### src/rtl/cordic_angle_reduce.sv
// Range reduction front end for a first-quadrant CORDIC sin/cos core.
// Folds a signed Q10.14 angle into [0, pi/2) and tells the core what to compute and whether to negate.
module cordic_angle_reduce #(
  parameter int HALF_PI = 25736
) (
  input  logic        clk,
  input  logic        rst,
  input  logic        start,
  input  logic [23:0] angle_in,
  input  logic        trig_mode_in,
  input  logic        dn_idle,
  output logic        busy,
  output logic [15:0] theta_out,
  output logic        trig_mode_out,
  output logic        negate_out,
  output logic        init_out,
  output logic        calc_out
);

  typedef enum logic [2:0] {IDLE, REDUCE, FOLD, INIT, CALC} state_t;

  typedef struct packed {
    logic        neg;
    logic        mode;
    logic [24:0] a;
  } req_t;

  localparam logic [31:0] Q1     = 32'(HALF_PI);
  localparam logic [31:0] Q2     = 32'(2 * HALF_PI);
  localparam logic [31:0] Q3     = 32'(3 * HALF_PI);
  localparam logic [31:0] TWO_PI = 32'(4 * HALF_PI);

  state_t      state, state_nxt;
  req_t        req;
  logic [2:0]  k;
  logic [31:0] a_ext, step, qh;
  logic [1:0]  q;
  logic        qneg;

  assign a_ext = {7'd0, req.a};
  // Binary long-division style reduction: subtract 2pi*2^k for k = 7..0.
  assign step  = TWO_PI << k;

  always_comb begin
    q = 2'd0;
    if      (a_ext >= Q3) q = 2'd3;
    else if (a_ext >= Q2) q = 2'd2;
    else if (a_ext >= Q1) q = 2'd1;
  end

  assign qh   = 32'(q) * Q1;
  // sin negates in quadrants 2,3; cos in quadrants 1,2.
  assign qneg = req.mode ? q[1] : (q[1] ^ q[0]);

  always_ff @(posedge clk or posedge rst) begin
    if (rst) state <= IDLE;
    else     state <= state_nxt;
  end

  always_comb begin
    state_nxt = state;
    unique case (state)
      IDLE:    if (start) state_nxt = REDUCE;
      REDUCE:  if (k == 3'd0) state_nxt = FOLD;
      FOLD:    state_nxt = INIT;
      INIT:    if (dn_idle) state_nxt = CALC;
      CALC:    state_nxt = IDLE;
      default: state_nxt = IDLE;
    endcase
  end

  assign busy     = (state != IDLE);
  assign init_out = (state == INIT) && dn_idle;
  assign calc_out = (state == CALC);

  always_ff @(posedge clk or posedge rst) begin
    if (rst) begin
      req           <= '0;
      k             <= 3'd0;
      theta_out     <= 16'd0;
      trig_mode_out <= 1'b0;
      negate_out    <= 1'b0;
    end else begin
      unique case (state)
        IDLE: if (start) begin
          req.neg  <= angle_in[23];
          req.mode <= trig_mode_in;
          // 25-bit magnitude so the most negative input does not overflow.
          req.a    <= angle_in[23] ? (25'd0 - {angle_in[23], angle_in}) : {1'b0, angle_in};
          k        <= 3'd7;
        end
        REDUCE: begin
          if (a_ext >= step) req.a <= 25'(a_ext - step);
          k <= k - 3'd1;
        end
        FOLD: begin
          theta_out     <= 16'(a_ext - qh);
          trig_mode_out <= req.mode ^ q[0];
          negate_out    <= qneg ^ (req.neg & req.mode);
        end
        default: ;
      endcase
    end
  end

endmodule

### config.mk
export PLATFORM = asap7
export DESIGN_NAME = cordic_angle_reduce
export DESIGN_NICKNAME = d
export VERILOG_FILES = /design/src/rtl/cordic_angle_reduce.sv
export SDC_FILE = /design/constraint.sdc
export NUM_CORES = 1
export LEC_CHECK = 0
export ABC_AREA = 0
export BUFFER_PORTS_ARGS = -buffer_cell BUFx2_ASAP7_75t_R
export CORE_UTILIZATION = 50
export CORNER = BC
export CTS_BUF_LIST = BUFx8_ASAP7_75t_R
export DETAILED_ROUTE_END_ITERATION = 10
export HOLD_SLACK_MARGIN = 15.0
export PLACE_DENSITY = 0.75
export REMOVE_ABC_BUFFERS = 1
export SYNTH_ARGS = -nofsm -noshare
export SYNTH_HDL_FRONTEND = slang
export SYNTH_SLANG_ARGS = --single-unit
### constraint.sdc
# times in ps, capacitances in fF
create_clock -name clk -period 470 [get_ports clk]
set_clock_uncertainty 15 [all_clocks]
set_input_delay 23.5 -clock clk [delete_from_list [all_inputs] [get_ports clk]]
set_output_delay 23.5 -clock clk [all_outputs]
set_load 5 [all_outputs]
### After elaboration in Yosys (flattened, before gate mapping)

Index checks and enable logic that the tools add are counted.
Widths: inputs -> output; s select.

* register bits: 51
* input bits: 29
* output and inout bits: 21
* word-level logic and storage cells: 53

* add/subtract/negate cells: 4
* $mul: 1
* magnitude comparators: 4
* equality and inequality tests: 8
* shifts and indexed selects: 1
* mux-type cells: 14
* bitwise logic cells: 4
* reductions and logical operators: 9

Operator list (count)
* $mux 25: 3
* $pmux 25 s2: 1
* $ge 25x32->1: 1
* $shl 17x3->32 const A: 1
* $ge 25x15->1 const B: 1
* $ge 25x16->1 const B: 1
* $ge 25x17->1 const B: 1
* $sub 1x24->25 const A: 1
* $sub 25x25->25: 1
* $sub 16x16->16: 1
* $mul 2x12->13 const B: 1
* $mux 3: 4
* $pmux 3 s4: 1
* $ne 2x2->1 const B: 4
* $eq 3x2->1 const B: 2
* $logic_not 3->1: 2
* $pmux 3 s2: 1
* $reduce_and 3->1: 2
* $mux 2: 2
* $reduce_and 2->1: 2
* $eq 3x1->1 const B: 1
* $eq 3x3->1 const B: 1
* $reduce_bool 3->1: 1
* $sub 3x1->3 const B: 1
* other kinds (5): 8

### Depth between registers and ports, before layout

Gate-level depths: netlist (run 1).

* depth after elaboration: 7
* gate-level depth with buffers: 16

### Worst setup path before layout (run 1)

Ideal clock, no wire load.

* path kind: reg-to-reg
* start: reg k[2]
* end: reg req, in the netlist a_ext[23]
* arrival time: 372.0 ps
* data required time: 439.3 ps
* path slack: 67.3 ps
* stages on the path, launching flop included: 17
* cells stage by stage: DFFASRHQNx1 > BUFx2 > BUFx2 > INVx1 > BUFx2 > OR3x1 > FAx1 > AND3x1 > OR2x2 > AND4x1 > AO21x1 > OA31x2 > OA211x2 > OR3x1 > OA211x2 > AOI211x1 > AOI22x1

* longest elaborated chain between the ends: 4

RTL lines
* from (decl): RTL line 35 `logic [2:0] k;`
* from (signal assigned): RTL line 94 `k <= k - 3'd1;`
* $shl 17x3->32 (*): RTL line 42 `assign step = TWO_PI << k;`
* $ge 25x32->1 / $sub 25x25->25 (equally long branches): RTL line 93 `if (a_ext >= step) req.a <= 25'(a_ext - step);`
* $ne 2x2->1 (no source line) / $mux 25 (equally long branches)
* $reduce_and 3->1 (no source line) / $pmux 25 s2 (equally long branches)
* to (decl): RTL line 34 `req_t req;`

Mark *: on every way between the ends. The rest lies on a longest branch, timed or not. The select of a mux whose other input is x is not followed.
A chain may end at the register's enable or synchronous reset.

### Final worst setup path (run 1)

* start: reg req, in the netlist a_ext[13]
* end: reg theta_out[10]

* longest elaborated chain between the ends: 6

RTL lines
* $ge 25x15->1: RTL line 48 `else if (a_ext >= Q1) q = 2'd1;`
* $mux 1: RTL line 48
* $mux 2: RTL line 47 `else if (a_ext >= Q2) q = 2'd2;`
* $mux 2 (*): RTL line 46 `if (a_ext >= Q3) q = 2'd3;`
* $mul 2x12->13 (*): RTL line 51 `assign qh = 32'(q) * Q1;`
* $sub 16x16->16 (*): RTL line 97 `theta_out <= 16'(a_ext - qh);`
* to (signal assigned): RTL line 97
* to (decl): RTL line 13 `output logic [15:0] theta_out,`

Mark *: on every way between the ends. The rest lies on a longest branch, timed or not.

==> run summary, run 1 <==
Pleak -> 53.02 nW
total design power -> 2.324 mW
Cells after Synth -> 649
Setup crit start kind -> flip-flop
H-tree levels -> 2
Hold Path Class -> primary input to asynchronous set/reset pin
M3 routed WL -> 894 µm
M2 usage -> 0.2060
M3 Usage GRT -> 0.2108
worst flop-to-flop path endpoint -> theta_out[10]
part of the cycle the worst path needs -> 0.8803
Via density -> 7.423
Total GRT Usage -> 0.09578
die span in y -> 14.67 µm
reg-to-reg startpoint -> a_ext[13]
grt total ovfl -> 0
routing usage on M4 -> 0.01582
PwrDens -> 25740 nW/µm²
post-synthesis cell area -> 80.29 µm²
syn_area_per_cell -> 0.1237 µm²
Post-route DRC -> 0
DRT iter0 DRCs -> 146
first-pass GRT wire length -> 2689 µm
WL M4 -> 127 µm
Clock Tree Buf Depth -> 2
vias in the first global route -> 5672
core area -> 156.9 µm²
final WL -> 1683 µm
fin crit period -> 413.7 ps
post-synthesis sequential area ratio -> 0.2408
top-area cell type share of the netlist area -> 0.2408
GR peak layer -> M3
fin nets -> 784
CTS tree -> built
DR pass1 iterations -> 4
synth warn -> 1
status -> finished clean
drt wl/cell -> 1.989 µm
post-detail-place hpwl -> 1248 µm
CTS root buf -> BUFx8
CTS buffer count -> 5
R2R depth -> 13
relative slew slack -> 0.3519
post-synth cell types -> 43
Placed Area -> 86.46 µm²
Yosys reg bits -> 51
Die X -> 14.67 µm
Critical Path End Type -> flip-flop
DRT antenna net count -> 0
CP arrival -> 426 ps
fin area -> 90.28 µm²
ys flop type -> DFFASRHQNx1
Initial Util -> 0.5116
critical path required time -> 483 ps
worst setup path class -> flip-flop to flip-flop
post-CTS setup buffers -> 0
peak supply drop -> 6.312 mV
Max Cap Violations -> 0
Worst-Margin Slew -> 207.4 ps
Fin Setup TNS -> 0 ps
CP Launch Point -> a_ext[13]
Commonest cells post-synth -> AO21x1 (68), INVx1 (56), NAND2x1 (56), XNOR2x2 (56), DFFASRHQNx1 (51)
ANT cells -> 0
Final Max Slew Viols -> 0
layout cell share with drive strength beyond 1 -> 0.4363
Port-buffer cells -> 49
Worst-path clk slew -> 16 ps
R2R setup slack -> 56 ps
Setup-failing EPs final -> 0
fill cell count -> 853
most common cell in the netlist -> AO21x1
Async SR Flop Fraction -> 1.000
maximum operating frequency -> 2417 MHz
area growth from synthesis to layout -> 12.44%
CP max FO -> 14
Die ar. -> 215.3 µm²
io pins -> 50
gpl congestion -> 0.6219
endpoints failing hold -> 0
RSZ-0062 raised after global routing -> no
Final Hold Slack -> 11.35 ps
clock latency on the worst-skew pair -> 40 ps
post-synth top area cell -> DFFASRHQNx1
Synth area leaders -> DFFASRHQNx1 (24%), XNOR2x2 (11%), AO21x1 (7.4%)
largest net degree at the start of global routing -> 52
via count -> 6280
row count -> 46
Num Clock Sinks -> 51
M2 WL -> 606 µm
==> cell usage in the layout, fill, tap and decap left out, types with 11 or more instances in the layout <==
cell and n:
AND2x2 38, INVx1 56, OR3x1 21, TIEHIx1 51
OA211x2 29, DFFASRHQNx1 51, OA21x2 48, BUFx3 16
XNOR2x2 56, AOI21x1 11, BUFx2 82, AND3x1 28
NAND2x1 56, AO21x1 68, OR2x2 16
==> worst max-delay path: stages, from the launching register on <==
cell         delay (ps)
DFFASRHQNx1          73
INVx1                23
OR4x1                28
AO21x1               19
NAND2x1              34
INVx1                37
FAx1                 33
AND3x1               26
AO31x2               16
OA211x2              22
OA21x2               20
XNOR2x2              26
NAND2x1               7
OA21x2               18
==> power by group <==
part	switching (mW)	internal [mW]
clock	0.0658	0.0542
sequential	0.102	0.286
combinational	0.845	0.971
total	1.01	1.31
==> flip-flops by register name, indices dropped and copies added, names as in the netlist <==
signal         flops
trig_mode_out      1
req                2
a_ext             25
k                  3
state              3
negate_out         1
theta_out         16
==> worst max path at each step <==
stage | end
after floorplan | a_ext[23]
after global placement | theta_out[10]
after detailed placement | theta_out[10]
after CTS | theta_out[10]
after global routing | theta_out[10]
final | theta_out[10]
==> metrics by stage <==
stage	util	instances	setup slack [ps]
2_1_floorplan	-	647	12.69
3_3_place_gp	0.5509	805	70.21
3_5_place_dp	0.5509	805	61.94
4_1_cts	0.5753	846	59.57
5_1_grt	0.5753	846	44.29
6_report	0.5753	846	56.25
==> cell families (layout without fill, tap and decap cells) <==
logic type	Yosys count	after routing	synth area share
adder cells (fa/ha/maj)	8	8	0.01489
other	1	51	0.0005448
AND/OR/NAND/NOR	203	203	0.2335
XOR/XNOR	65	65	0.1298
AO/OA/AOI/OAI	213	213	0.3023
flip-flops	51	51	0.2408
buffers and inverters	108	163	0.07808
==> final cells by class <==
class                           count  area, µm²  share of cell area
Tap cell                           92      2.683             0.02972
Timing Repair Buffer               99      7.523             0.08333
Sequential cell                    51      19.33              0.2141
Clock buffer                        5     0.8748            0.009690
Inverter                           56      2.449             0.02713
Clock inverter                      3     0.5395            0.005975
Tie cell                           51      2.231             0.02471
Multi-Input combinational cell    489      54.65              0.6053
==> metal layers <==
layer | part of all wire | vias to the layer above
M4 | 0.075 | 39
M2 | 0.36 | 3502
M6 | 0 | 0
M3 | 0.53 | 316
M5 | 0.032 | 0
M1 | - | 2423
M7 | 0 | -
==> timing repair <==
item,CTS,global route
hold buffers,33,0
endpoints found under the hold margin,68,0
resized for setup,0,0
Note: power is estimated with default switching activity, not from simulation.
==> inputs of run 2 (changes only) <==
--- a/config.mk
+++ b/config.mk
@@ -12,7 +12,8 @@
 export CTS_BUF_LIST = BUFx8_ASAP7_75t_R
 export DETAILED_ROUTE_END_ITERATION = 10
 export HOLD_SLACK_MARGIN = 15.0
-export PLACE_DENSITY = 0.75
+export PLACE_DENSITY = 0.7
+export RECOVER_POWER = 100
 export REMOVE_ABC_BUFFERS = 1
 export SYNTH_ARGS = -nofsm -noshare
 export SYNTH_HDL_FRONTEND = slang
==> run 2 against run 1 <==
Against the previous run: final cell count stayed put; largest cell class unchanged; flip-flop and latch count unchanged; via count fell by 0.21%; first-iteration DRC count is 6.8% higher; global-route usage down 0.15 points.
==> run summary, run 2 (same netlist as run 1, synthesis figures left out) <==
Final Max Slew Viols -> 0 (unchanged)
fin nets -> 784 (unchanged)
Clock Tree Buf Depth -> 2 (unchanged)
most frequent cells in the layout -> BUFx2 (87), AO21x1 (68), INVx1 (56), NAND2x1 (56), XNOR2x2 (56) (was BUFx2 (82), AO21x1 (68), INVx1 (56), NAND2x1 (56), XNOR2x2 (56))
core area -> 156.9 µm² (unchanged)
CP max FO -> 27 (was 14)
max reg flops -> 25 (unchanged)
final non-filler cell total -> 846 (unchanged)
layout cell share with drive strength beyond 1 -> 0.4363 (unchanged)
sequence of cells on the critical path -> BUFx2 > AND3x1 > NAND2x1 > FAx1 > AND3x1 > OR2x2 > AND4x1 > AO21x1 > OA31x2 > OA211x2 > OR3x1 > OA211x2 > AOI211x1 > AOI22x1 (was INVx1 > OR4x1 > AO21x1 > NAND2x1 > INVx1 > FAx1 > AND3x1 > AO31x2 > OA211x2 > OA21x2 > XNOR2x2 > NAND2x1 > OA21x2)
routing usage on M4 -> 0.01582 (unchanged)
drt wl/cell -> 1.953 µm (was 1.989 µm)
Initial Util -> 0.5116 (unchanged)
row count -> 46 (unchanged)
Worst-path clk slew -> 15 ps (was 16 ps)
area growth from synthesis to layout -> 12.29% (was 12.44%)
CP bufs+invs -> 1 (was 2)
ANT cells -> 0 (unchanged)
R2R setup slack -> 52 ps (was 56 ps)
final WL -> 1652 µm (was 1683 µm)
Critical Path End Type -> flip-flop (unchanged)
Post-route DRC -> 0 (unchanged)
part of the cycle the worst path needs -> 0.8902 (was 0.8803)
status -> finished clean (unchanged)
endpoints failing hold -> 0 (unchanged)
Logic pwr share -> 0.780 (was 0.781)
H-tree levels -> 2 (unchanged)
GR peak layer -> M2 (was M3)
maximum operating frequency -> 2390 MHz (was 2417 MHz)
post-CTS setup buffers -> 0 (unchanged)
Die X -> 14.67 µm (unchanged)
Largest delay share family, worst path -> simple AND/OR/NAND/NOR gates (was compound AO/OA/AOI/OAI gates)
first-pass GRT wire length -> 2665 µm (was 2689 µm)
Setup-failing EPs final -> 0 (unchanged)
Placed Cells -> 805 (unchanged)
Pleak -> 52.87 nW (was 53.02 nW)
CTS root buf -> BUFx8 (unchanged)
M2 usage -> 0.2087 (was 0.2060)
post-detail-place hpwl -> 1221 µm (was 1248 µm)
Total GRT Usage -> 0.09431 (was 0.09578)
Sequential Power Share -> 0.169 (was 0.167)
Post-Place Setup Slack -> 60.26 ps (was 61.94 ps)
crit path max-delay cell type -> BUFx2 (was DFFASRHQNx1)
final setup margin -> 51.60 ps (was 56.25 ps)
DRT iter0 DRCs -> 156 (was 146)
cell-internal power -> 1.306 mW (was 1.312 mW)
Worst-Margin Slew -> 178.6 ps (was 207.4 ps)
Port-buffer cells -> 49 (unchanged)
M3 Usage GRT -> 0.2028 (was 0.2108)
gpl congestion -> 0.5827 (was 0.6219)
DRT antenna net count -> 0 (unchanged)
PwrDens -> 25610 nW/µm² (was 25740 nW/µm²)
relative slew slack -> 0.4419 (was 0.3519)
worst setup path class -> flip-flop to flip-flop (unchanged)
Via density -> 7.408 (was 7.423)
CTS tree -> built (unchanged)
Fin Setup TNS -> 0 ps (unchanged)
sw power -> 1.003 mW (was 1.012 mW)
post-layout util -> 0.5745 (was 0.5753)
Hold Path Class -> primary input to flip-flop (was primary input to asynchronous set/reset pin)
total design power -> 2.309 mW (was 2.324 mW)
sw frac -> 0.4345 (was 0.4355)
CP arrival -> 427 ps (was 426 ps)
DR pass1 iterations -> 3 (was 4)
CTS buffer count -> 5 (unchanged)
Setup crit start kind -> flip-flop (unchanged)
critical path required time -> 479 ps (was 483 ps)
RSZ-0062 raised after global routing -> no (unchanged)
largest net degree at the start of global routing -> 52 (unchanged)
io pins -> 50 (unchanged)
vias in the first global route -> 5713 (was 5672)
commonest non-fill, non-tap cell in the layout -> BUFx2 (unchanged)
grt total ovfl -> 0 (unchanged)
peak supply drop -> 5.308 mV (was 6.312 mV)
Num Clock Sinks -> 51 (unchanged)
clock power share -> 0.051 (was 0.052)
clock latency on the worst-skew pair -> 39 ps (was 40 ps)
Crit path largest cell delay -> 44 ps (was 73 ps)
Max Cap Violations -> 0 (unchanged)
die span in y -> 14.67 µm (unchanged)
Die ar. -> 215.3 µm² (unchanged)
via count -> 6267 (was 6280)
fin crit period -> 418.4 ps (was 413.7 ps)
[run 2: repair_timing]
action	4_1_cts	5_1_grt
hold buffers	32	1
hold endpoints to repair	68	2
setup endpoints to repair	0	0
resized for setup	0	0
[run 2: per-layer routing]
metal | vias to the layer above | routed length [µm] | share of wire
M5 | 0 | 59 | 0.036
M2 | 3488 | 608 | 0.37
M3 | 308 | 864 | 0.52
M1 | 2423 | - | -
M7 | - | 0 | 0
M4 | 48 | 119 | 0.072
M6 | 0 | 0 | 0
[run 2: worst min-delay path, cell delays in order]
cell and delay (ps):
BUFx2 10, BUFx2 12, BUFx2 14, AOI21x1 8, OA21x2 17
[run 2: worst paths after layout]
check,startpoint,endpoint,cells past startpoint
worst max-delay path,k[1],a_ext[23],14
worst min-delay path,dn_idle,state[1],5
worst max register to register,k[1],a_ext[23],14
worst min register to register,a_ext[24],a_ext[24],1
max in group asynchronous,rst,a_ext[17],5
min in group asynchronous,rst,negate_out,5
[run 2: per-stage QoR]
step | hold WS, ps | cell area, µm²
finish | 18.07 | 90.16
global route | 18.23 | 90.16
CTS | 16.79 | 90.22
detailed placement | 25.94 | 86.52
global placement | 25.54 | 86.52
floorplan | 8.887 | 78.66
[run 2: layout make-up]
type	instances	area, µm²
tie cells	51	2.231
clock buffers	5	0.8748
flip-flops and latches	51	19.33
clock inverters	3	0.4957
fillers	827	66.78
repair buffers	99	7.450
well taps	92	2.683
inverters	56	2.449
multi-input cells	489	54.65
[run 2: power groups by stage]
stage               clock [mW]  sequential (mW)  combinational, mW
finish                   0.117            0.391               1.80
global route             0.123            0.397               1.87
CTS                      0.119            0.390               1.80
detailed placement           0            0.395               1.78
global placement             0            0.392               1.77
floorplan                    0            0.448               1.50
==> inputs of run 3 (changes only) <==
--- a/config.mk
+++ b/config.mk
@@ -7,12 +7,14 @@
 export LEC_CHECK = 0
 export ABC_AREA = 0
 export BUFFER_PORTS_ARGS = -buffer_cell BUFx2_ASAP7_75t_R
-export CORE_UTILIZATION = 50
+export CELL_PAD_IN_SITES_DETAIL_PLACEMENT = 0
+export CELL_PAD_IN_SITES_GLOBAL_PLACEMENT = 1
+export CORE_UTILIZATION = 49
 export CORNER = BC
 export CTS_BUF_LIST = BUFx8_ASAP7_75t_R
 export DETAILED_ROUTE_END_ITERATION = 10
 export HOLD_SLACK_MARGIN = 15.0
-export PLACE_DENSITY = 0.7
+export PLACE_DENSITY_LB_ADDON = 0.1
 export RECOVER_POWER = 100
 export REMOVE_ABC_BUFFERS = 1
 export SYNTH_ARGS = -nofsm -noshare
==> run 3 against run 2 <==
Against the previous run: clock-buffer cell count unchanged; clock power increased by 5%; maximum frequency increased by 1.6%; largest cell class unchanged.
==> run summary, run 3 (same netlist as run 1, synthesis figures left out) <==
Worst-path clk slew -> 16 ps (was 15 ps)
Hold Path Sink -> state[1] (unchanged)
commonest non-fill, non-tap cell in the layout -> BUFx2 (unchanged)
clock latency on the worst-skew pair -> 40 ps (was 39 ps)
fin area -> 90.41 µm² (was 90.16 µm²)
Clock Tree Buf Depth -> 2 (unchanged)
Total GRT Usage -> 0.1011 (was 0.09431)
most frequent cells in the layout -> BUFx2 (85), AO21x1 (68), INVx1 (56), NAND2x1 (56), XNOR2x2 (56) (was BUFx2 (87), AO21x1 (68), INVx1 (56), NAND2x1 (56), XNOR2x2 (56))
Max Cap Violations -> 0 (unchanged)
fill cell count -> 903 (was 827)
post-detail-place hpwl -> 1305 µm (was 1221 µm)
DRT iter0 DRCs -> 164 (was 156)
max reg flops -> 25 (unchanged)
fin crit period -> 411.9 ps (was 418.4 ps)
drt wl/cell -> 2.105 µm (was 1.953 µm)
grt total ovfl -> 0 (unchanged)
final WL -> 1789 µm (was 1652 µm)
core area -> 161.7 µm² (was 156.9 µm²)
Initial Util -> 0.4965 (was 0.5116)
peak supply drop -> 5.589 mV (was 5.308 mV)
Die ar. -> 219.0 µm² (was 215.3 µm²)
R2R setup slack -> 58 ps (was 52 ps)
Fin Setup TNS -> 0 ps (unchanged)
relative slew slack -> 0.3489 (was 0.4419)
gpl congestion -> 0.5555 (was 0.5827)
Worst-Margin Slew -> 208.3 ps (was 178.6 ps)
Sequential Power Share -> 0.165 (was 0.169)
Post-route DRC -> 0 (unchanged)
H-tree levels -> 2 (unchanged)
sequence of cells on the critical path -> AND4x1 > AND2x2 > OA211x2 > NAND2x1 > INVx1 > FAx1 > AND3x1 > AO31x2 > OA211x2 > OA21x2 > XNOR2x2 > NAND2x1 > OA21x2 (was BUFx2 > AND3x1 > NAND2x1 > FAx1 > AND3x1 > OR2x2 > AND4x1 > AO21x1 > OA31x2 > OA211x2 > OR3x1 > OA211x2 > AOI211x1 > AOI22x1)
DR pass1 iterations -> 4 (was 3)
Critical Path End Type -> flip-flop (unchanged)
status -> finished clean (unchanged)
CP max FO -> 13 (was 27)
Post-Place Setup Slack -> 64.04 ps (was 60.26 ps)
critical path required time -> 482 ps (was 479 ps)
cell-internal power -> 1.317 mW (was 1.306 mW)
Via density -> 7.532 (was 7.408)
sw frac -> 0.4373 (was 0.4345)
CTS buffer count -> 5 (unchanged)
maximum operating frequency -> 2428 MHz (was 2390 MHz)
die span in y -> 14.80 µm (was 14.67 µm)
part of the cycle the worst path needs -> 0.8763 (was 0.8902)
Num Clock Sinks -> 51 (unchanged)
row count -> 47 (was 46)
vias in the first global route -> 5700 (was 5713)
hold_sp -> dn_idle (unchanged)
CTS tree -> built (unchanged)
RSZ-0062 raised after global routing -> no (unchanged)
Die X -> 14.80 µm (was 14.67 µm)
CP arrival -> 424 ps (was 427 ps)
final non-filler cell total -> 850 (was 846)
io pins -> 50 (unchanged)
CTS Hold Bufs -> 33 (was 32)
Placed Cells -> 809 (was 805)
Setup-failing EPs final -> 0 (unchanged)
sw power -> 1.023 mW (was 1.003 mW)
fin nets -> 786 (was 784)
PwrDens -> 25880 nW/µm² (was 25610 nW/µm²)
worst setup path class -> flip-flop to flip-flop (unchanged)
Pleak -> 53.06 nW (was 52.87 nW)
ANT cells -> 0 (unchanged)
Port-buffer cells -> 49 (unchanged)
Final Max Slew Viols -> 0 (unchanged)
R2R depth -> 13 (was 14)
Crit path largest cell delay -> 65 ps (was 44 ps)
worst flop-to-flop path endpoint -> theta_out[10] (was a_ext[23])
endpoints failing hold -> 0 (unchanged)
final setup margin -> 58.12 ps (was 51.60 ps)
CTS root buf -> BUFx8 (unchanged)
clock power share -> 0.053 (was 0.051)
Logic pwr share -> 0.782 (was 0.780)
Placed Area -> 86.63 µm² (was 86.52 µm²)
Setup crit start kind -> flip-flop (unchanged)
largest net degree at the start of global routing -> 35 (was 52)
post-CTS setup buffers -> 0 (unchanged)
reg-to-reg startpoint -> a_ext[18] (was k[1])
area growth from synthesis to layout -> 12.60% (was 12.29%)
first-pass GRT wire length -> 2839 µm (was 2665 µm)
hold-critical path depth -> 5 (unchanged)
crit path max-delay cell type -> DFFASRHQNx1 (was BUFx2)
post-layout util -> 0.5591 (was 0.5745)
# resized after CTS -> 0 (unchanged)
layout cell share with drive strength beyond 1 -> 0.4378 (was 0.4363)
DRT antenna net count -> 0 (unchanged)
Hold Path Class -> primary input to flip-flop (unchanged)
via count -> 6402 (was 6267)
==> run 3: cell count changes in the layout (fill, tap and decap cells not counted), sizes merged <==
cell and delta:
BUF +2
==> run 3: critical path: cells and delay by family (launching register included) <==
| kind | cells | cell delay, ps |
|---|---|---|
| and+or+nand+nor | 5 | 112 |
| AOI/OAI and AO/OA | 5 | 104 |
| DFF | 1 | 65 |
| buffers and inverters | 1 | 37 |
| adders and majority gates | 1 | 34 |
| xor gates and xnor gates | 1 | 26 |
==> run 3: worst max path at each step <==
stage | from | to | slack (ps)
finish | a_ext[18] | theta_out[10] | 58
global route | a_ext[17] | theta_out[10] | 48
CTS | a_ext[18] | theta_out[10] | 60
detailed placement | a_ext[18] | theta_out[10] | 64
global placement | a_ext[18] | theta_out[10] | 71
floorplan | k[1] | a_ext[23] | 13
==> run 3: per-stage QoR <==
stage	power, mW	hold WS [ps]
2_1_floorplan	1.953	8.887
3_3_place_gp	2.187	25.84
3_5_place_dp	2.194	25.62
4_1_cts	2.337	15.30
5_1_grt	2.423	16.28
6_report	2.340	16.56
==> run 3: cell type report <==
class / instances / area, µm² / area share
clock buffer: 5 / 0.8748 / 0.009676
clock inverter: 3 / 0.5395 / 0.005967
inverter: 56 / 2.449 / 0.02709
multi-input combinational: 489 / 54.65 / 0.6044
sequential: 51 / 19.33 / 0.2138
tap: 94 / 2.741 / 0.03032
tie: 51 / 2.231 / 0.02467
timing repair buffer: 101 / 7.596 / 0.08402
==> run 3: power by group through the flow <==
stage | registers [mW] | clock network, mW | logic, mW
2_1_floorplan | 0.448 | 0 | 1.50
3_3_place_gp | 0.389 | 0 | 1.80
3_5_place_dp | 0.390 | 0 | 1.80
4_1_cts | 0.386 | 0.125 | 1.83
5_1_grt | 0.394 | 0.129 | 1.90
6_report | 0.386 | 0.123 | 1.83
==> run 3: per-layer routing <==
| layer | wire, µm | track usage | vias up | share of wire |
|---|---|---|---|---|
| M1 | - | - | 2427 | - |
| M2 | 741 | 0.2589 | 3563 | 0.41 |
| M3 | 848 | 0.1939 | 381 | 0.47 |
| M4 | 167 | 0.02215 | 31 | 0.093 |
| M5 | 30 | 0.01710 | 0 | 0.017 |
| M6 | 0 | 0 | 0 | 0 |
| M7 | 0 | 0 | - | 0 |
